Note: the PDK is modified. The flow below ran on IHP SG13G2 with a modified .lib file, in which the cells' delays, pin capacitances and power were randomly rescaled. The results are therefore not those of the original IHP SG13G2. The other PDK files (.lef, .gds, wire RC) are unchanged.

`src/rtl/sic1_host_ctrl.sv`:
```
// ---------------------------------------------------------------------------
// sic1_host_ctrl
//   Host-side controller for a SIC-1 style core. It turns host commands into
//   the core's set-PC / set-data / run handshakes, supervises a run until the
//   program halts by itself or the host stops it, and captures the core's
//   output bytes into a 4-entry FIFO for the host to drain.
//
//   Optional feature: define SIC1_HOST_CTRL_WDT_EN to enable a run watchdog.
//   A run that lasts WDT_LIMIT cycles is then stopped and wdt_trip is set.
//   Without the macro there is no cycle counter, no run limit, and wdt_trip
//   is tied to 0.
//
// Ports
//   clk, rst_n        clock (rising edge), asynchronous active-low reset
//   cmd_valid/ready   host command handshake
//   cmd_op            0=SETPC 1=WRITE 2=RUN 3=STOP 4=CLEAR, 5-7 illegal
//   cmd_data          PC value or data byte for SETPC / WRITE
//   core_data         byte to the core ui_in
//   core_set_pc       core uio_in[2]
//   core_set_data     core uio_in[3]
//   core_run          core uio_in[0]
//   core_halted       core uio_out[1]
//   core_uo           core output byte
//   core_out_strobe   core output strobe (level; rising edge pushes core_uo)
//   out_valid/ready   output FIFO handshake, out_data is the head byte
//   busy              controller is not idle
//   done              one-cycle pulse when a running program halts itself
//   err               sticky error, cleared by CLEAR
//   wdt_trip          sticky watchdog flag, cleared by CLEAR
// ---------------------------------------------------------------------------
module sic1_host_ctrl #(
   parameter logic [15:0] WDT_LIMIT = 16'd4096
) (
   input  logic       clk,
   input  logic       rst_n,
   input  logic       cmd_valid,
   output logic       cmd_ready,
   input  logic [2:0] cmd_op,
   input  logic [7:0] cmd_data,
   output logic [7:0] core_data,
   output logic       core_set_pc,
   output logic       core_set_data,
   output logic       core_run,
   input  logic       core_halted,
   input  logic [7:0] core_uo,
   input  logic       core_out_strobe,
   output logic       out_valid,
   input  logic       out_ready,
   output logic [7:0] out_data,
   output logic       busy,
   output logic       done,
   output logic       err,
   output logic       wdt_trip
);

   typedef enum logic [2:0] {
      S_IDLE, S_SETPC, S_WRITE, S_RUN_START, S_RUNNING, S_STOPPING
   } state_t;

   localparam logic [2:0] OP_SETPC = 3'd0;
   localparam logic [2:0] OP_WRITE = 3'd1;
   localparam logic [2:0] OP_RUN   = 3'd2;
   localparam logic [2:0] OP_STOP  = 3'd3;
   localparam logic [2:0] OP_CLEAR = 3'd4;

   state_t     state, state_nxt;
   logic [1:0] rs_cnt, rs_cnt_nxt;   // cycles spent waiting for the core to start
   logic [7:0] core_data_q;
   logic       err_q, done_q;
   logic       accept, load_data, cmd_err, clear_flags, done_set, wdt_set, wdt_hit;

   // FIFO
   logic [7:0] fifo_mem [4];
   logic [1:0] wr_ptr, rd_ptr;
   logic [2:0] fifo_cnt;
   logic       strobe_q, push_req, push, pop, full, fifo_ovf;

   assign cmd_ready     = (state == S_IDLE) || (state == S_RUNNING);
   assign accept        = cmd_valid && cmd_ready;
   assign busy          = (state != S_IDLE);
   // Handshake outputs decode the state register, so an asynchronous reset
   // drops them immediately without waiting for a clock edge.
   assign core_set_pc   = (state == S_SETPC);
   assign core_set_data = (state == S_WRITE);
   assign core_run      = (state == S_RUN_START) || (state == S_RUNNING);
   assign core_data     = core_data_q;
   assign done          = done_q;
   assign err           = err_q;

   // ---------------- watchdog ----------------
`ifdef SIC1_HOST_CTRL_WDT_EN
   logic [15:0] cyc_cnt;
   logic        wdt_q;

   // Counter is held at zero outside RUNNING, so it is zero on entry.
   assign wdt_hit  = (state == S_RUNNING) && ((cyc_cnt + 16'd1) == WDT_LIMIT);
   assign wdt_trip = wdt_q;

   always_ff @(posedge clk or negedge rst_n) begin
      if (!rst_n) begin
         cyc_cnt <= 16'd0;
         wdt_q   <= 1'b0;
      end else begin
         cyc_cnt <= (state == S_RUNNING) ? cyc_cnt + 16'd1 : 16'd0;
         if (wdt_set)          wdt_q <= 1'b1;
         else if (clear_flags) wdt_q <= 1'b0;
      end
   end
`else
   // The limit only matters with the watchdog built in; keep the parameter
   // on the interface so both builds instantiate identically.
   logic unused_wdt_limit;
   assign unused_wdt_limit = ^WDT_LIMIT;
   assign wdt_hit  = 1'b0;
   assign wdt_trip = 1'b0;
`endif

   // ---------------- control FSM ----------------
   always_ff @(posedge clk or negedge rst_n) begin
      if (!rst_n) begin
         state       <= S_IDLE;
         rs_cnt      <= 2'd0;
         core_data_q <= 8'd0;
         err_q       <= 1'b0;
         done_q      <= 1'b0;
      end else begin
         // NOTE: state registers use non-blocking assignments so every flop
         // samples pre-edge values regardless of statement order.
         state  <= state_nxt;
         rs_cnt <= rs_cnt_nxt;
         done_q <= done_set;
         if (load_data) core_data_q <= cmd_data;
         // A new error wins over a CLEAR in the same cycle so it is never lost.
         if (cmd_err || fifo_ovf) err_q <= 1'b1;
         else if (clear_flags)    err_q <= 1'b0;
      end
   end

   always_comb begin
      // NOTE: every output of this block gets a default first, so no path
      // leaves a variable unassigned and no latch is inferred.
      state_nxt   = state;
      rs_cnt_nxt  = rs_cnt;
      load_data   = 1'b0;
      cmd_err     = accept && (cmd_op > OP_CLEAR);
      clear_flags = accept && (cmd_op == OP_CLEAR);
      done_set    = 1'b0;
      wdt_set     = 1'b0;

      unique case (state)
         S_IDLE: begin
            if (accept) begin
               case (cmd_op)
                  OP_SETPC: begin state_nxt = S_SETPC; load_data = 1'b1; end
                  OP_WRITE: begin state_nxt = S_WRITE; load_data = 1'b1; end
                  OP_RUN:   begin state_nxt = S_RUN_START; rs_cnt_nxt = 2'd0; end
                  default:  ;  // STOP idles, CLEAR/illegal handled above
               endcase
            end
         end
         S_SETPC, S_WRITE: state_nxt = S_IDLE;
         S_RUN_START: begin
            if (!core_halted) begin
               state_nxt = S_RUNNING;
            end else if (rs_cnt == 2'd2) begin
               // Core never left halt after three cycles of core_run.
               state_nxt = S_IDLE;
               cmd_err   = 1'b1;
            end else begin
               rs_cnt_nxt = rs_cnt + 2'd1;
            end
         end
         S_RUNNING: begin
            if (accept && (cmd_op == OP_SETPC || cmd_op == OP_WRITE || cmd_op == OP_RUN))
               cmd_err = 1'b1;
            // Self-halt outranks both the watchdog and a host STOP.
            if (core_halted) begin
               state_nxt = S_IDLE;
               done_set  = 1'b1;
            end else if (wdt_hit) begin
               state_nxt = S_STOPPING;
               wdt_set   = 1'b1;
            end else if (accept && cmd_op == OP_STOP) begin
               state_nxt = S_STOPPING;
            end
         end
         S_STOPPING: if (core_halted) state_nxt = S_IDLE;
         default:    state_nxt = S_IDLE;
      endcase
   end

   // ---------------- output FIFO ----------------
   assign push_req  = core_out_strobe && !strobe_q;
   assign out_valid = (fifo_cnt != 3'd0);
   assign full      = (fifo_cnt == 3'd4);
   assign pop       = out_valid && out_ready;
   // When full, a same-cycle pop frees the slot the push needs.
   assign push      = push_req && (!full || pop);
   assign fifo_ovf  = push_req && full && !pop;
   assign out_data  = fifo_mem[rd_ptr];

   always_ff @(posedge clk or negedge rst_n) begin
      if (!rst_n) begin
         strobe_q <= 1'b0;
         wr_ptr   <= 2'd0;
         rd_ptr   <= 2'd0;
         fifo_cnt <= 3'd0;
      end else begin
         strobe_q <= core_out_strobe;
         if (push) wr_ptr <= wr_ptr + 2'd1;
         if (pop)  rd_ptr <= rd_ptr + 2'd1;
         case ({push, pop})
            2'b10:   fifo_cnt <= fifo_cnt + 3'd1;
            2'b01:   fifo_cnt <= fifo_cnt - 3'd1;
            default: ;
         endcase
      end
   end

   // NOTE: storage is not reset; the empty count already hides stale entries,
   // and leaving reset off lets the array map onto plain registers/RAM.
   always_ff @(posedge clk) begin
      if (push) fifo_mem[wr_ptr] <= core_uo;
   end

endmodule

```
`config.mk`:
```
export PLATFORM = ihp-sg13g2
export DESIGN_NAME = sic1_host_ctrl
export DESIGN_NICKNAME = d
export VERILOG_FILES = /design/src/rtl/sic1_host_ctrl.sv
export SDC_FILE = /design/constraint.sdc
export NUM_CORES = 1
export LEC_CHECK = 0
export BUFFER_PORTS_ARGS = -buffer_cell sg13g2_buf_4
export CAP_MARGIN = 20
export CORE_AREA = 22 22 148 151
export DETAILED_ROUTE_END_ITERATION = 16
export DIE_AREA = 0 0 170 173
export LIB_FILES = /design/modified/sg13g2_stdcell_typ_1p20V_25C.lib
export SLEW_MARGIN = 10
export SYNTH_ARGS = -nofsm -noshare
export SYNTH_HDL_FRONTEND = slang
export SYNTH_SLANG_ARGS = --single-unit
```
`constraint.sdc`:
```
create_clock -name clk -period 0.8 [get_ports clk]
set_input_delay 0.16 -clock clk [delete_from_list [all_inputs] [get_ports clk]]
set_output_delay 0.16 -clock clk [all_outputs]
set_load 0.1 [all_outputs]
```
`ihp-sg13g2_excerpts/config.mk`:
```
# Some lines of ihp-sg13g2/config.mk
# A value set with ?= is a default, which the design's own settings replace.
export DONT_USE_CELLS += \
sg13g2_lgcp_1 \
sg13g2_sighold \
sg13g2_slgcp_1 \
sg13g2_dfrbp_2
export IO_PLACER_V ?= Metal2
export IO_PLACER_H ?= Metal3
export CORE_MARGIN ?= 17.5
export PLACE_DENSITY ?= 0.65
export MIN_ROUTING_LAYER    ?= Metal2
export MAX_ROUTING_LAYER    ?= Metal5
```
`ihp-sg13g2_excerpts/tech.lef`:
```
# Some lines of ihp-sg13g2/lef/sg13g2_tech.lef
LAYER Metal1
  TYPE ROUTING ;
  DIRECTION HORIZONTAL ;
  PITCH 0.42 ;
  WIDTH 0.16 ;
END Metal1
LAYER Metal2
  TYPE ROUTING ;
  DIRECTION VERTICAL ;
  PITCH 0.48 ;
  WIDTH 0.20 ;
END Metal2
LAYER Metal3
  TYPE ROUTING ;
  DIRECTION HORIZONTAL ;
  PITCH 0.42 ;
  WIDTH 0.20 ;
END Metal3
LAYER Metal4
  TYPE ROUTING ;
  DIRECTION VERTICAL ;
  PITCH 0.48 ;
  WIDTH 0.20 ;
END Metal4
LAYER Metal5
  TYPE ROUTING ;
  DIRECTION HORIZONTAL ;
  PITCH 0.42 ;
  WIDTH 0.20 ;
END Metal5
# Some lines of ihp-sg13g2/lef/sg13g2_stdcell.lef
SITE CoreSite
  CLASS CORE ;
  SIZE 0.48 BY 3.78 ;
END CoreSite
```
`ihp-sg13g2_excerpts/setRC.tcl`:
```
# Some lines of ihp-sg13g2/setRC.tcl
# kohm/um and pF/um, for estimates until the routed wires are extracted.
set_layer_rc -layer Metal2 -resistance 2.53519E-03 -capacitance 1.69121E-04
set_layer_rc -layer Metal3 -resistance 1.54329E-03 -capacitance 1.82832E-04
set_layer_rc -layer Metal4 -resistance 6.31424E-04 -capacitance 1.66454E-04
set_layer_rc -layer Metal5 -resistance 6.84051E-04 -capacitance 8.57431E-05
set_wire_rc -signal -resistance 2.07259E-03 -capacitance 1.73072E-04
set_wire_rc -clock -resistance 2.48603E-03 -capacitance 1.44812E-04
```
`ihp-sg13g2_excerpts/modified/cells.lib`:
```
/* Modified .lib (not the original IHP SG13G2 values) */
/* Excerpt of the modified library that the flow read. It holds, for a selection of cell families,
   the type with the most instances after synthesis of the first run. Some cells of the worst setup
   path after layout of the first run are included. Some of that path's arcs have their delay table,
   with only the index points near the path's slews and loads. Where several tables fit an arc's
   edges, the slowest sets its delay; tables that set no delay on this path are left out. The other
   tables are samples, cut to their first index points. Other cells, attributes and tables are
   omitted. */
/* /design/modified/sg13g2_stdcell_typ_1p20V_25C.lib (modified) */
library (sg13g2_stdcell_typ_1p20V_25C) {
  delay_model : table_lookup;
  capacitive_load_unit (1,pf);
  leakage_power_unit : "1pW";
  time_unit : "1ns";
  voltage_unit : "1V";
  nom_voltage : 1.2;
  power_lut_template (POWER_7x7ds1) {
    variable_1 : input_transition_time;
    variable_2 : total_output_net_capacitance;
  }
  lu_table_template (TIMING_DELAY_7x7ds1) {
    variable_1 : input_net_transition;
    variable_2 : total_output_net_capacitance;
  }
  power_lut_template (passive_POWER_7x1ds1) {
    variable_1 : input_transition_time;
  }
  cell (sg13g2_a21oi_1) {
    area : 9.072;
    cell_leakage_power : 106.464;
    pin (Y) {
      direction : "output";
      function : "!((A1*A2)+B1)";
      timing () {
        related_pin : "A1";
        timing_sense : negative_unate;
        timing_type : combinational;
        cell_rise (TIMING_DELAY_7x7ds1) {
          index_1 ("0.0186, 0.0966, 0.174");
          index_2 ("0.001, 0.0234, 0.039");
          values ( \
            "0.027677, 0.105435, 0.158554", \
            "0.0428622, 0.124586, 0.177955", \
            "0.0511746, 0.140687, 0.194735" \
          );
        }
      }
    }
    pin (A1) {
      direction : "input";
      capacitance : 0.00250155;
    }
    pin (A2) {
      direction : "input";
      capacitance : 0.00253108;
    }
    pin (B1) {
      direction : "input";
      capacitance : 0.00238898;
    }
  }
  cell (sg13g2_and2_1) {
    area : 9.072;
    cell_leakage_power : 101.831;
    pin (X) {
      direction : "output";
      function : "(A*B)";
      timing () {
        related_pin : "A";
        timing_sense : positive_unate;
        timing_type : combinational;
        cell_rise (TIMING_DELAY_7x7ds1) {
          index_1 ("0.0186, 0.0966, 0.174");
          index_2 ("0.001, 0.0234");
          values ( \
            "0.0444193, 0.0905049", \
            "0.0659864, 0.112724", \
            "0.0801394, 0.127431" \
          );
        }
      }
    }
    pin (A) {
      direction : "input";
      capacitance : 0.00256799;
    }
    pin (B) {
      direction : "input";
      capacitance : 0.00256148;
    }
  }
  cell (sg13g2_buf_2) {
    area : 9.072;
    cell_leakage_power : 145.236;
    pin (X) {
      direction : "output";
      function : "A";
    }
    pin (A) {
      direction : "input";
      capacitance : 0.00230495;
    }
  }
  cell (sg13g2_buf_4) {
    area : 14.5152;
    pin (X) {
      direction : "output";
      function : "A";
      timing () {
        related_pin : "A";
        timing_sense : positive_unate;
        timing_type : combinational;
        cell_fall (TIMING_DELAY_7x7ds1) {
          index_1 ("0.0186, 0.0966");
          index_2 ("0.0936, 0.156");
          values ( \
            "0.079787, 0.102097", \
            "0.103985, 0.126394" \
          );
        }
      }
    }
    pin (A) {
      direction : "input";
      capacitance : 0.00325789;
    }
  }
  cell (sg13g2_buf_8) {
    area : 23.5872;
    pin (X) {
      direction : "output";
      function : "A";
      timing () {
        related_pin : "A";
        timing_sense : positive_unate;
        timing_type : combinational;
        cell_rise (TIMING_DELAY_7x7ds1) {
          index_1 ("0.0186, 0.0966, 0.174");
          index_2 ("0.001, 0.1872, 0.312");
          values ( \
            "0.0351984, 0.0810879, 0.108724", \
            "0.0590175, 0.105648, 0.13319", \
            "0.0745139, 0.122381, 0.149864" \
          );
        }
      }
    }
    pin (A) {
      direction : "input";
      capacitance : 0.00753789;
    }
  }
  cell (sg13g2_dfrbpq_1) {
    area : 48.9888;
    cell_leakage_power : 372.677;
    pin (Q) {
      direction : "output";
      function : "IQ";
    }
    pin (CLK) {
      direction : "input";
      capacitance : 0.00290816;
      internal_power () {
        rise_power (passive_POWER_7x1ds1) {
          index_1 ("0.0186, 0.0966");
          values ( \
            "0.00972118, 0.00938124" \
          );
        }
      }
    }
    pin (D) {
      direction : "input";
      capacitance : 0.0014906;
    }
    pin (RESET_B) {
      direction : "input";
      capacitance : 0.00534099;
    }
    ff (IQ,IQN) {
      clear : "RESET_B'";
      clocked_on : "CLK";
      next_state : "D";
    }
  }
  cell (sg13g2_dfrbpq_2) {
    area : 50.8032;
    pin (Q) {
      direction : "output";
      function : "IQ";
      timing () {
        related_pin : "CLK";
        timing_sense : non_unate;
        timing_type : rising_edge;
        cell_rise (TIMING_DELAY_7x7ds1) {
          index_1 ("0.0186, 0.0966, 0.174");
          index_2 ("0.001, 0.0468");
          values ( \
            "0.155755, 0.222498", \
            "0.190676, 0.25741", \
            "0.214565, 0.281284" \
          );
        }
      }
    }
    pin (CLK) {
      direction : "input";
      capacitance : 0.00291801;
    }
    pin (D) {
      direction : "input";
      capacitance : 0.00149444;
    }
    pin (RESET_B) {
      direction : "input";
      capacitance : 0.00538726;
    }
    ff (IQ,IQN) {
      clear : "RESET_B'";
      clocked_on : "CLK";
      next_state : "D";
    }
  }
  cell (sg13g2_inv_1) {
    area : 5.4432;
    cell_leakage_power : 61.7431;
    pin (Y) {
      direction : "output";
      function : "!(A)";
      timing () {
        related_pin : "A";
        timing_sense : negative_unate;
        timing_type : combinational;
        cell_rise (TIMING_DELAY_7x7ds1) {
          index_1 ("0.0186, 0.0966, 0.174");
          index_2 ("0.001, 0.0234");
          values ( \
            "0.0170687, 0.0704644", \
            "0.0330617, 0.105725", \
            "0.0410512, 0.133655" \
          );
        }
      }
    }
    pin (A) {
      direction : "input";
      capacitance : 0.00243733;
    }
  }
  cell (sg13g2_mux2_1) {
    area : 18.144;
    cell_leakage_power : 374.435;
    pin (X) {
      direction : "output";
      function : "(!S*A0)+(S*A1)";
      internal_power () {
        related_pin : "S";
        rise_power (POWER_7x7ds1) {
          index_1 ("0.0186, 0.0966, 0.174");
          index_2 ("0.001, 0.0234");
          values ( \
            "0.00744295, 0.00775504", \
            "0.00736805, 0.00766432", \
            "0.00734247, 0.00758068" \
          );
        }
      }
    }
    pin (A0) {
      direction : "input";
      capacitance : 0.00258591;
    }
    pin (A1) {
      direction : "input";
      capacitance : 0.00268269;
    }
    pin (S) {
      direction : "input";
      capacitance : 0.00469679;
    }
  }
  cell (sg13g2_mux4_1) {
    area : 38.1024;
    pin (X) {
      direction : "output";
      function : "(A0*(!S0*!S1))+(A1*(S0*!S1))+(A2*(!S0*S1))+(A3*(S0*S1))";
      timing () {
        related_pin : "S0";
        timing_sense : negative_unate;
        timing_type : combinational;
        when : "(A2 * !A3 * S1)";
        cell_fall (TIMING_DELAY_7x7ds1) {
          index_1 ("0.0186, 0.0966, 0.174");
          index_2 ("0.001, 0.0234");
          values ( \
            "0.122746, 0.173741", \
            "0.14769, 0.198596", \
            "0.163602, 0.214452" \
          );
        }
      }
    }
    pin (A0) {
      direction : "input";
      capacitance : 0.00258763;
    }
    pin (A1) {
      direction : "input";
      capacitance : 0.00256656;
    }
    pin (A2) {
      direction : "input";
      capacitance : 0.00258638;
    }
    pin (A3) {
      direction : "input";
      capacitance : 0.00264381;
    }
    pin (S0) {
      direction : "input";
      capacitance : 0.00767137;
    }
    pin (S1) {
      direction : "input";
      capacitance : 0.00466679;
    }
  }
  cell (sg13g2_nand2_1) {
    area : 7.2576;
    cell_leakage_power : 94.2449;
    pin (Y) {
      direction : "output";
      function : "!(A*B)";
      timing () {
        related_pin : "A";
        timing_sense : negative_unate;
        timing_type : combinational;
        cell_rise (TIMING_DELAY_7x7ds1) {
          index_1 ("0.0186, 0.0966, 0.174");
          index_2 ("0.001, 0.0234");
          values ( \
            "0.0129493, 0.0495104", \
            "0.0249122, 0.0738224", \
            "0.0308822, 0.0930856" \
          );
        }
      }
    }
    pin (A) {
      direction : "input";
      capacitance : 0.00227988;
    }
    pin (B) {
      direction : "input";
      capacitance : 0.00235271;
    }
  }
  cell (sg13g2_nor2_1) {
    area : 7.2576;
    cell_leakage_power : 91.2159;
    pin (Y) {
      direction : "output";
      function : "!(A+B)";
      timing () {
        related_pin : "A";
        timing_sense : negative_unate;
        timing_type : combinational;
        cell_rise (TIMING_DELAY_7x7ds1) {
          index_1 ("0.0186, 0.0966, 0.174");
          index_2 ("0.001, 0.0234");
          values ( \
            "0.0339778, 0.140063", \
            "0.0531446, 0.165272", \
            "0.0635591, 0.187269" \
          );
        }
      }
    }
    pin (A) {
      direction : "input";
      capacitance : 0.00249336;
    }
    pin (B) {
      direction : "input";
      capacitance : 0.00239363;
    }
  }
  cell (sg13g2_o21ai_1) {
    area : 9.072;
    cell_leakage_power : 117.775;
    pin (Y) {
      direction : "output";
      function : "!((A1+A2)*B1)";
      timing () {
        related_pin : "A1";
        timing_sense : negative_unate;
        timing_type : combinational;
        cell_rise (TIMING_DELAY_7x7ds1) {
          index_1 ("0.0186, 0.0966, 0.174");
          index_2 ("0.001, 0.0234");
          values ( \
            "0.0621626, 0.207973", \
            "0.0886739, 0.23811", \
            "0.105912, 0.263901" \
          );
        }
      }
    }
    pin (A1) {
      direction : "input";
      capacitance : 0.00273096;
    }
    pin (A2) {
      direction : "input";
      capacitance : 0.00270589;
    }
    pin (B1) {
      direction : "input";
      capacitance : 0.0025998;
    }
  }
  cell (sg13g2_or3_2) {
    area : 14.5152;
    cell_leakage_power : 134.604;
    pin (X) {
      direction : "output";
      function : "(A+B+C)";
      timing () {
        related_pin : "A";
        timing_sense : positive_unate;
        timing_type : combinational;
        cell_rise (TIMING_DELAY_7x7ds1) {
          index_1 ("0.0186, 0.0966, 0.174");
          index_2 ("0.001, 0.0468, 0.078");
          values ( \
            "0.059575, 0.118501, 0.153642", \
            "0.094596, 0.154087, 0.189127", \
            "0.119687, 0.180801, 0.215739" \
          );
        }
      }
    }
    pin (A) {
      direction : "input";
      capacitance : 0.00243055;
    }
    pin (B) {
      direction : "input";
      capacitance : 0.00237025;
    }
    pin (C) {
      direction : "input";
      capacitance : 0.00225291;
    }
  }
  cell (sg13g2_tiehi) {
    area : 7.2576;
    cell_leakage_power : 64.4534;
    pin (L_HI) {
      direction : "output";
      function : "1";
    }
  }
  cell (sg13g2_xnor2_1) {
    area : 14.5152;
    cell_leakage_power : 272.674;
    pin (Y) {
      direction : "output";
      function : "!(A^B)";
      timing () {
        related_pin : "A";
        timing_sense : non_unate;
        timing_type : combinational;
        cell_rise (TIMING_DELAY_7x7ds1) {
          index_1 ("0.0186, 0.0966");
          index_2 ("0.001, 0.0234, 0.039");
          values ( \
            "0.0543961, 0.186415, 0.276347", \
            "0.0819378, 0.218583, 0.308879" \
          );
        }
      }
      internal_power () {
        related_pin : "B";
        rise_power (POWER_7x7ds1) {
          index_1 ("0.0186, 0.0966, 0.174");
          index_2 ("0.001, 0.0234");
          values ( \
            "0.00421597, 0.00419845", \
            "0.00403726, 0.00412081", \
            "0.00404022, 0.0041282" \
          );
        }
      }
    }
    pin (A) {
      direction : "input";
      capacitance : 0.00528448;
    }
    pin (B) {
      direction : "input";
      capacitance : 0.00478301;
    }
  }
}
```
# results with the modified .lib
Word-level counts from Yosys, hierarchy flattened
Memories as Yosys holds them, arrays and structs flattened.
Index checks and enable logic that the tools add are counted.

word-level totals
  output and inout port bits = 25
  memories = 1
  input port bits = 25
  bits in registers = 23
  bits in writable memories = 32

memory list
  memory    words  width  read ports  clocked after memory_dff  write ports  RTL line  RTL
  fifo_mem  4      8      1           0                         1            73        logic [7:0] fifo_mem [4];

cells by class
  muxes and demuxes = 27
  reductions and logical operators = 29
  add/sub/neg operators = 5
  magnitude comparators = 1
  eq/ne operators = 21

operator list
  operator                                                                 count
  3-bit two-way mux                                                        6
  3-bit by 2-bit equality test with 1-bit output, second input constant    4
  3-bit equality test, second input constant                               4
  1-bit two-way mux                                                        12
  3-bit one-hot mux with 4 select lines                                    1
  1-bit logical AND                                                        10
  5-bit AND reduction                                                      2
  3-bit one-hot mux with 3 select lines                                    1
  2-bit two-way mux                                                        4
  2-bit inequality test, second input constant                             4
  2-bit by 1-bit adder with 2-bit output, second input constant            3
  3-bit by 1-bit equality test with 1-bit output, second input constant    2
  3-bit zero test                                                          2
  1-bit logical OR                                                         6
  3-bit by 2-bit inequality test with 1-bit output, second input constant  2
  3-bit one-hot mux with 2 select lines                                    1
  2-bit nonzero test                                                       3
  3-bit nonzero test                                                       2
  2-bit equality test, second input constant                               2
  4-bit by 1-bit inequality test with 1-bit output, second input constant  1
  2-bit one-hot mux with 2 select lines                                    1
  3-bit by 1-bit adder with 3-bit output, second input constant            1
  3-bit > comparator, second input constant                                1
  1-bit zero test                                                          3
  other kinds (5)                                                          5

Longest topological paths before layout
Gate-level depths: netlist of the first run.

  depth after elaboration = 9
  gate-level depth with buffers = 6
  gate-level depth less buffers = 4

Least setup slack after synthesis of the first run
No wires, ideal clock.

  kind = reg-to-output
  start point = register state[0]
  end point = output core_run
  path slack = -0.434 ns
  stages on the path, launching flop included = 4
  path buffers = 0
  data arrival time = 1.074 ns
  cell sequence = dfrbpq_1 -> nor2_1 -> and2_2 -> nand2b_1

on the way
  cells in the longest elaborated chain, start to end = 2
  elaborated cells between the ends (all ways) = 3

ends and longest elaborated chain
  element                                                                                RTL line  RTL
  start: declaration                                                                     66        state_t state, state_nxt;
  start signal: assignment                                                               129       state <= state_nxt;
  3-bit by 2-bit equality test with 1-bit output or 3-bit equality test (tied branches)  85        assign core_run = (state == S_RUN_START) || (state == S_RUNNING);
  1-bit logical OR *                                                                     85
  end: declaration                                                                       43        output logic core_run,

Every way passes the cells marked *; elsewhere a longest branch is shown, timed or not.

Worst setup path after layout of the first run
  start point = register rd_ptr[0]
  end point = output out_data[5]

on the way
  cells in the longest elaborated chain, start to end = 1

ends and longest elaborated chain
  element                   RTL line  RTL
  start: declaration        74        logic [1:0] wr_ptr, rd_ptr;
  start signal: assignment  211       if (pop) rd_ptr <= rd_ptr + 2'd1;
  memory 4 x 8 bit          -
  end: declaration          49        output logic [7:0] out_data,

No other way between the ends.

Use of the excerpt's cells after synthesis of the first run
instances and area
  cell type         count  area of all instances (sq um)
  dfrbpq_1          55     2694.4
  mux2_1            42     762.0
  inv_1             9      49.0
  mux4_1            8      304.8
  nor2_1            8      58.1
  xnor2_1           6      87.1
  nand2_1           6      43.5
  a21oi_1           5      45.4
  o21ai_1           5      45.4
  and2_1            4      36.3
  buf_2             3      27.2
  buf_4             2      29.0
  buf_8             1      23.6
  or3_2             1      14.5
  tiehi             1      7.3
  other types (20)  41     459.0
  total             197    4686.6

Worst setup path after layout of the first run, arc by arc
Loads are pin plus wire capacitance. Wire resistance can move a delay away from a plain table lookup.

launch
  kind = reg-to-output
  launch clock arrival = 0.1341 ns

arcs
  cell type  arc     edges       wire delay to the input (ns)  slew at the input (ns)  load capacitance (pF)  cell delay (ns)
  dfrbpq_2   CLK->Q  rise->rise  0.0000                        0.0315                  0.0107                 0.1757
  buf_8      A->X    rise->rise  0.0000                        0.0335                  0.1011                 0.0633
  mux4_1     S0->X   rise->fall  0.0018                        0.0394                  0.0054                 0.1394
  buf_4      A->X    fall->fall  0.0000                        0.0280                  0.1042                 0.0849

at the end point
  data arrival time = 0.6016 ns
  required time = 0.6400 ns
  path slack = 0.0384 ns

# results with the modified .lib
==> results of run 1 <==
-- kinds of logic after synthesis --
| kind of cell | share of synthesized area, % |
|---|---|
| flip-flops | 57.49 |
| multiplexers | 22.76 |
| XOR/XNOR | 1.858 |
| AO/OA/AOI/OAI | 3.638 |
| AND/OR/NAND/NOR | 10.72 |
| other | 0.3097 |
| buffers and inverters | 3.213 |
-- metal layers --
layer / vias up / track usage [%] / routed length, um
Metal1: 928 / - / -
Metal2: 744 / 8.753 / 4233
Metal3: 18 / 6.526 / 3692
Metal4: 4 / 0 / 38
Metal5: - / 0 / 11
-- worst max-delay path, cell delays in order, from the launching register on --
cell,delay [ns]
dfrbpq_2,0.18
buf_8,0.06
mux4_1,0.14
buf_4,0.08
-- registers in the layout, indices dropped and copies added, names as in the netlist --
register / cells
fifo_mem: 32
state: 3
wr_ptr: 2
rs_cnt: 2
done: 1
strobe_q: 1
core_data: 8
err: 1
rd_ptr: 2
fifo_cnt: 3
-- report_power, final --
group          total, W  internal (W)  switching, W
combinational   0.00425       0.00160       0.00265
clock           0.00115      0.000543      0.000604
sequential      0.00491       0.00456      0.000352
-- what timing repair did --
item                       CTS  global route
setup buffers                1             1
hold buffers                 0             0
gates resized for setup      1             4
pin swaps                    1             0
setup endpoints to repair    9            10
-- final timing paths --
check,slack (ns),to,depth (start not counted),start
max in group asynchronous,0.45,rd_ptr[1],2,rst_n
min reg2reg,0.26,fifo_mem[3][6],1,fifo_mem[3][6]
max reg2reg,0.07,core_data[3],4,state[1]
min,0.09,strobe_q,1,core_out_strobe
max,0.04,out_data[5],3,rd_ptr[0]
min in group asynchronous,0.17,err,1,rst_n
-- through the flow --
step           area (sq um)  instances
2_1_floorplan          4921        228
3_3_place_gp           5675        283
3_5_place_dp           5675        283
4_1_cts                5873        300
5_1_grt                5911        301
6_report               5911        301
-- synthesized netlist by cell type, types with 2 or more instances --
cell type / number / area share (%)
a21o_1: 2 / 0.54
a21oi_1: 5 / 0.97
a221oi_1: 3 / 0.93
and2_1: 4 / 0.77
and4_1: 3 / 0.93
buf_1: 3 / 0.46
buf_2: 3 / 0.58
buf_4: 2 / 0.62
dfrbpq_1: 55 / 57
inv_1: 9 / 1.0
mux2_1: 42 / 16
mux4_1: 8 / 6.5
nand2_1: 6 / 0.93
nand2b_1: 5 / 0.97
nand3_1: 2 / 0.39
nand3b_1: 3 / 0.81
nand4_1: 2 / 0.46
nor2_1: 8 / 1.2
nor2b_1: 2 / 0.39
nor3_1: 4 / 0.77
nor4_1: 3 / 0.70
o21ai_1: 5 / 0.97
xnor2_1: 6 / 1.9
-- area by class of cell --
type / instances / area (sq um)
inverter: 9 / 48.99
clock buffer: 16 / 188.7
multi-input combinational: 122 / 1838
timing repair buffer: 66 / 894.5
fill: 965 / 9776
tie: 33 / 239.5
sequential: 55 / 2702
==> results.sh, run 1 <==
export IMPL_outcome="finished clean"
export IMPL_period_needed_ns=0.7616
export IMPL_setup_viol=0
export IMPL_layout_drive_gt1_share_pct=25.91
export IMPL_ys_warn_count=1
export IMPL_skew_ns=0.001817
export IMPL_fin_crit_sh_pct=95.20
export IMPL_ioPinCount=50
export IMPL_track_usage_pct=3.768
export IMPL_insertedDiodeCount=0
export IMPL_final_nets=321
export IMPL_synth_ff_type="dfrbpq_1"
export IMPL_drv_fanout=0
export IMPL_clockRootBuffer="buf_4"
export IMPL_area_growth_pct=26.13
export IMPL_start_util_pct=29.88
export IMPL_cts_buffers=9
export IMPL_clk_latency_ns=0.14
export IMPL_hold_viol_final=0
export IMPL_taps=0
export IMPL_totalPowerFinal_w=0.01031
export IMPL_p_leak_nw=707.0
export IMPL_antenna_found_initial=0
export IMPL_clock_sinks=55
export IMPL_dpl_hpwl_um=6214
export IMPL_seq_area_frac_synth_pct=57.49
export IMPL_p_per_area_nw_per_um2=1744
export IMPL_dr_total_vias=1694
export IMPL_ant_nets=0
export IMPL_fp_dieH_um=173
export IMPL_cts_max_level=3
export IMPL_synth_area_sq_um=4687
export IMPL_grt_pass1_vias=1874
export IMPL_drc=0
export IMPL_final_cell_mix="buf_4, dfrbpq_1, mux2_1"
export IMPL_pre_cts_slack_ns=0.06317
export IMPL_rsz0062_at_grt="false"
export IMPL_fmax_ghz=1.313
export IMPL_die_area_sq_um=29410
export IMPL_cts_tree="done"
export IMPL_synth_cell_type_count=35
export IMPL_hold_path_class="in2reg"
export IMPL_slew_viol_final=0
export IMPL_tns_ns=0
export IMPL_drv_cap=0
export IMPL_crit_type="reg2out"
export IMPL_required_ns=0.64
export IMPL_syn_instance_count=197
export IMPL_die_w_um=170
export IMPL_first_pass_iters=4
export IMPL_startpoint_type="flop"
export IMPL_fin_util_pct=37.68
export IMPL_slew_headroom_pct=93.36
export IMPL_ys_ff_latch=55
export IMPL_wire_per_inst_um=26.50
export IMPL_path_clk_slew_ns=0.03
export IMPL_drtIter0Drc=70
export IMPL_final_common_cell="buf_4"
export IMPL_critPathCaptureType="primary output"
export IMPL_rows=33
export IMPL_cts_max_path_buffers=2
export IMPL_grt_max_degree=9
export IMPL_worst_pin_slew_ns=0.1665
export IMPL_viasPerCell=5.628
export IMPL_drt_wl_total_um=7976
export IMPL_fin_hold_ws_ns=0.08900
export IMPL_numPortBuffers=48
export IMPL_grt_overflow=0
export IMPL_path_max_fanout=8
export IMPL_grt_pass1_wl_um=12510
export IMPL_place_gp_congestion=0.5303
export IMPL_cp_arrival_ns=0.60
export IMPL_avgSynthCellArea_sq_um=23.79
export IMPL_core_sq_um=15690
export IMPL_finalWorstSetupSlack_ns=0.03837
export IMPL_max_vdd_ir_drop_mv=21.59
Note: power is estimated with default switching activity, not from simulation.
==> inputs of run 2 (changes only) <==
--- a/config.mk
+++ b/config.mk
@@ -11,6 +11,7 @@
 export DETAILED_ROUTE_END_ITERATION = 16
 export DIE_AREA = 0 0 170 173
 export LIB_FILES = /design/modified/sg13g2_stdcell_typ_1p20V_25C.lib
+export RECOVER_POWER = 50
 export SLEW_MARGIN = 10
 export SYNTH_ARGS = -nofsm -noshare
 export SYNTH_HDL_FRONTEND = slang
# results with the modified .lib
==> run 2 against run 1 <==
Net effect: final area fell by 1.4%; clock skew about the same; sequential power about the same; global-route usage unchanged; utilization is 0.52 points lower; clock power about the same; die area unchanged; register-to-register slack about the same; critical path depth unchanged; power is 0.76% lower; non-clock buffer count is the same; critical endpoint unchanged; largest cell class unchanged.
==> results.sh, run 2 (same netlist as run 1, synthesis figures left out) <==
export IMPL_outcome="finished clean"
export IMPL_finalWorstSetupSlack_ns=0.03833
export IMPL_path_clk_slew_ns=0.03
export IMPL_clk_latency_ns=0.14
export IMPL_startpoint_type="flop"
export IMPL_insertedDiodeCount=0
export IMPL_core_sq_um=15690
export IMPL_wl_metal2_um=4257
export IMPL_final_cell_mix="dfrbpq_1, buf_4, mux2_1"
export IMPL_grt_overflow=0
export IMPL_cts_tree="done"
export IMPL_skew_ns=0.001813
export IMPL_cts_max_path_buffers=2
export IMPL_fin_util_pct=37.16
export IMPL_hold_depth=2
export IMPL_p_leak_nw=710.1
export IMPL_cts_buffers=9
export IMPL_pre_cts_slack_ns=0.06317
export IMPL_area_growth_pct=24.39
export IMPL_slew_viol_final=0
export IMPL_critPathCaptureType="primary output"
export IMPL_drt_wl_total_um=7987
export IMPL_period_needed_ns=0.7617
export IMPL_clockRootBuffer="buf_4"
export IMPL_dpl_hpwl_um=6214
export IMPL_antenna_found_initial=0
export IMPL_taps=0
export IMPL_final_common_cell="dfrbpq_1"
export IMPL_fmax_ghz=1.313
export IMPL_metal4_length_um=36
export IMPL_die_area_sq_um=29410
export IMPL_setup_viol=0
export IMPL_numPortBuffers=48
export IMPL_grt_pass1_wl_um=12510
export IMPL_hp_start="core_halted"
export IMPL_drtIter0Drc=78
export IMPL_layout_drive_gt1_share_pct=21.93
export IMPL_tns_ns=0
export IMPL_ant_nets=0
export IMPL_drc=0
export IMPL_largest_reg_flops=32
export IMPL_cp_arrival_ns=0.60
export IMPL_first_pass_iters=4
export IMPL_grt_pass1_vias=1874
export IMPL_min_delay_worst_endpoint="state[2]"
export IMPL_start_util_pct=29.88
export IMPL_crit_type="reg2out"
export IMPL_rows=33
export IMPL_grt_max_degree=9
export IMPL_die_w_um=170
export IMPL_final_nets=321
export IMPL_p_per_area_nw_per_um2=1755
export IMPL_drv_fanout=0
export IMPL_worst_pin_slew_ns=0.2788
export IMPL_hold_viol_final=0
export IMPL_wire_per_inst_um=26.53
export IMPL_wl_metal3_um=3693
export IMPL_largest_register="fifo_mem"
export IMPL_viasPerCell=5.605
export IMPL_reg2reg_to="fifo_mem[1][2]"
export IMPL_required_ns=0.64
export IMPL_ioPinCount=50
export IMPL_hold_path_class="in2reg"
export IMPL_clock_sinks=55
export IMPL_rsz0062_at_grt="false"
export IMPL_totalPowerFinal_w=0.01023
export IMPL_path_max_fanout=8
export IMPL_timing_rr_start="fifo_cnt[0]"
export IMPL_ff2ff_path_depth=5
export IMPL_fp_dieH_um=173
export IMPL_drv_cap=0
export IMPL_r2r_slack_ns=0.07
export IMPL_fin_crit_sh_pct=95.21
export IMPL_dr_total_vias=1687
export IMPL_place_gp_congestion=0.5303
export IMPL_slew_headroom_pct=88.88
export IMPL_max_vdd_ir_drop_mv=21.59
export IMPL_cts_max_level=3
export IMPL_track_usage_pct=3.768
[run 2: cell count changes in the layout (fill, tap and decap cells not counted), sizes merged]
cell	previous run	this run
buf	82	81
dlygate4sd2	0	1
[run 2: layout make-up]
cell class / instances / area [sq um]
Sequential cell: 55 / 2702
Multi-Input combinational cell: 122 / 1834
Tie cell: 33 / 239.5
Inverter: 9 / 48.99
Clock buffer: 16 / 188.7
Fill cell: 975 / 9858
Timing Repair Buffer: 66 / 816.5
[run 2: power breakdown]
group	switching (W)	internal, W	total, W
logic	0.00265	0.00153	0.00418
registers	0.000345	0.00456	0.00490
clock network	0.000605	0.000543	0.00115
total	0.00360	0.00663	0.0102
[run 2: worst max-delay path by stage]
stage | start | to | slack [ns] | cells past startpoint
after floorplan | state[0] | core_set_pc | -0.32 | 2
after global placement | core_out_strobe | fifo_mem[1][5] | 0.08 | 5
after detailed placement | core_out_strobe | fifo_mem[1][2] | 0.06 | 5
after CTS | rd_ptr[0] | out_data[7] | 0.003 | 3
after global routing | rd_ptr[0] | out_data[3] | 0.004 | 3
final | rd_ptr[0] | out_data[5] | 0.04 | 3
[run 2: critical path: stages, from the launching register on]
cell and delay (ns):
dfrbpq_2 0.18, buf_8 0.06, mux4_1 0.14, buf_4 0.08
[run 2: layer usage]
| metal | track usage, % | vias to the layer above | part of all wire [%] |
|---|---|---|---|
| Metal1 | - | 928 | - |
| Metal2 | 8.753 | 748 | 53 |
| Metal3 | 6.526 | 11 | 46 |
| Metal4 | 0 | 0 | 0.45 |
| Metal5 | 0 | - | 0 |
[run 2: repair_timing]
| item | in CTS | in global routing |
|---|---|---|
| setup buffers | 1 | 1 |
| hold buffers | 0 | 0 |
| pin swaps | 1 | 0 |
| resized for setup | 1 | 4 |
| endpoints found under the setup margin | 9 | 10 |
| hold endpoints to repair | 0 | 0 |
[run 2: per-stage QoR]
| stage | cells | hold WS [ns] | area (sq um) |
|---|---|---|---|
| after CTS | 300 | 0.08135 | 5873 |
| after global routing | 301 | 0.1073 | 5830 |
| after global placement | 283 | 0.2314 | 5675 |
| final | 301 | 0.1167 | 5830 |
| after detailed placement | 283 | 0.2313 | 5675 |
| after floorplan | 228 | 0.1900 | 4921 |
==> inputs of run 3 (changes only) <==
==> constraint.sdc (replaced) <==
create_clock -name clk -period 0.9 [get_ports clk]
set_input_delay 0.18 -clock clk [delete_from_list [all_inputs] [get_ports clk]]
set_output_delay 0.18 -clock clk [all_outputs]
set_load 0.1 [all_outputs]
# results with the modified .lib
==> run 3 against run 2 <==
Net effect: critical endpoint is now out_data[1]; register-to-register slack improved by 0.02 ns; setup slack improved by 0.028 ns; largest cell class unchanged; power is 13% lower; first-iteration DRC count fell by 23%; sequential share of layout area rose by 0.97 points; utilization down 0.86 points; final area is 2.3% lower; global-route usage hardly changed; routed wire length is 3.0% lower; flip-flop and latch count is the same; worst hold slack worse by 0.0025 ns; clock skew about the same.
==> results.sh, run 3 (same netlist as run 1, synthesis figures left out) <==
export IMPL_timing_rr_start="fifo_cnt[0]"
export IMPL_clk_latency_ns=0.14
export IMPL_period_needed_ns=0.8336
export IMPL_p_per_area_nw_per_um2=1560
export IMPL_largest_register="fifo_mem"
export IMPL_cp_arrival_ns=0.65
export IMPL_slowest_stage="dfrbpq_1"
export IMPL_largest_reg_flops=32
export IMPL_postCtsSetupRepairBufs=0
export IMPL_die_area_sq_um=29410
export IMPL_crit_type="reg2out"
export IMPL_cts_max_level=3
export IMPL_cts_tree="done"
export IMPL_path_clk_slew_ns=0.03
export IMPL_drv_cap=0
export IMPL_outcome="finished clean"
export IMPL_clockRootBuffer="buf_4"
export IMPL_multiInputGateArea_sq_um=1831
export IMPL_slew_viol_final=0
export IMPL_insertedDiodeCount=0
export IMPL_max_vdd_ir_drop_mv=20.66
export IMPL_drv_fanout=0
export IMPL_place_gp_congestion=0.5271
export IMPL_ant_nets=0
export IMPL_skew_ns=0.001776
export IMPL_grt_pass1_vias=1836
export IMPL_die_w_um=170
export IMPL_ioPinCount=50
export IMPL_layout_drive_gt1_share_pct=20.21
export IMPL_fillers=989
export IMPL_viasPerCell=5.582
export IMPL_cts_max_path_buffers=2
export IMPL_dpl_hpwl_um=6034
export IMPL_final_seq_area_sq_um=2694
export IMPL_critPathLaunch="rd_ptr[0]"
export IMPL_worst_pin_slew_ns=0.3688
export IMPL_hold_viol_final=0
export IMPL_hold_path_class="in2reg"
export IMPL_wire_per_inst_um=26.54
export IMPL_drt_wl_total_um=7750
export IMPL_placed_cell_area_sq_um=5634
export IMPL_critPathCaptureType="primary output"
export IMPL_rsz0062_at_grt="false"
export IMPL_start_util_pct=29.88
export IMPL_fp_dieH_um=173
export IMPL_numPortBuffers=48
export IMPL_grt_overflow=0
export IMPL_area_growth_pct=21.53
export IMPL_p_leak_nw=716.9
export IMPL_slew_headroom_pct=85.29
export IMPL_drtIter0Drc=60
export IMPL_startpoint_type="flop"
export IMPL_track_usage_pct=3.734
export IMPL_crit_path_max_incr_delay_ns=0.20
export IMPL_drc=0
export IMPL_fmax_ghz=1.200
export IMPL_setup_viol=0
export IMPL_hp_start="core_out_strobe"
export IMPL_cts_buffers=9
export IMPL_core_sq_um=15690
export IMPL_final_common_cell="dfrbpq_1"
export IMPL_first_pass_iters=5
export IMPL_taps=0
export IMPL_dr_total_vias=1630
export IMPL_path_cells="buf_8 -> mux4_1 -> buf_4"
export IMPL_grt_pass1_wl_um=12070
export IMPL_fin_crit_sh_pct=92.62
export IMPL_required_ns=0.72
export IMPL_clock_sinks=55
export IMPL_rows=33
export IMPL_totalPowerFinal_w=0.008884
export IMPL_path_max_fanout=8
export IMPL_fin_area_sq_um=5695
export IMPL_grt_max_degree=9
export IMPL_antenna_found_initial=0
export IMPL_final_nets=318
export IMPL_final_cell_mix="dfrbpq_1, buf_4, mux2_1"
-- run 3: cell types whose count changed in the layout (fill, tap and decap cells not counted) --
cell and change:
buf_1 -5, dfrbpq_1 +4, dfrbpq_2 -4, buf_4 -3, buf_2 +2, buf_8 -2
dlygate4sd2_1 -1, nor2_1 -1, nor2_2 +1, nor3_1 +1, nor3_2 -1
-- run 3: final cells by class --
class / count / share of cell area [%]
repair buffers: 63 / 12.93
tie cells: 33 / 4.205
flip-flops and latches: 55 / 47.31
multi-input cells: 122 / 32.14
inverters: 9 / 0.8601
clock buffers: 10 / 2.549
-- run 3: stage by stage --
step | std cells | setup TNS [ns] | util [%] | setup WS (ns) | hold WS [ns]
6_report | 292 | 0 | 36.31 | 0.06641 | 0.1141
5_1_grt | 292 | 0 | 36.31 | 0.005317 | 0.1012
4_1_cts | 292 | 0 | 36.84 | 0.01143 | 0.1004
3_5_place_dp | 282 | 0 | 35.91 | 0.01041 | 0.2513
3_3_place_gp | 282 | 0 | 35.91 | 0.01609 | 0.2472
2_1_floorplan | 228 | -0.5739 | - | -0.2545 | 0.2100
-- run 3: critical path, delay by kind of cell, from the launching register on --
family | cells | cell delay, ns
buffers and inverters | 2 | 0.17
DFF | 1 | 0.20
muxes | 1 | 0.15
-- run 3: layer usage --
| metal | routed length, um | global-route usage (%) | part of all wire (%) |
|---|---|---|---|
| Metal3 | 3725 | 6.610 | 48 |
| Metal2 | 4020 | 8.498 | 52 |
| Metal4 | 5 | 0 | 0.065 |
| Metal5 | 0 | 0 | 0 |
-- run 3: worst paths after layout --
path	to	cells past startpoint	slack, ns
worst min register to register	core_data[6]	1	0.26
worst max-delay path	out_data[1]	3	0.07
min in group asynchronous	core_data[1]	1	0.23
max in group asynchronous	core_data[7]	2	0.49
worst min-delay path	strobe_q	1	0.11
worst max register to register	fifo_mem[3][4]	4	0.09
-- run 3: power breakdown --
group | switching [W] | total (W) | internal (W)
logic | 0.00233 | 0.00360 | 0.00127
clock network | 0.000514 | 0.000922 | 0.000407
registers | 0.000317 | 0.00436 | 0.00405
-- run 3: repair_timing --
action,4_1_cts,5_1_grt
hold buffers,0,0
resized for setup,0,1
endpoints found under the setup margin,0,8
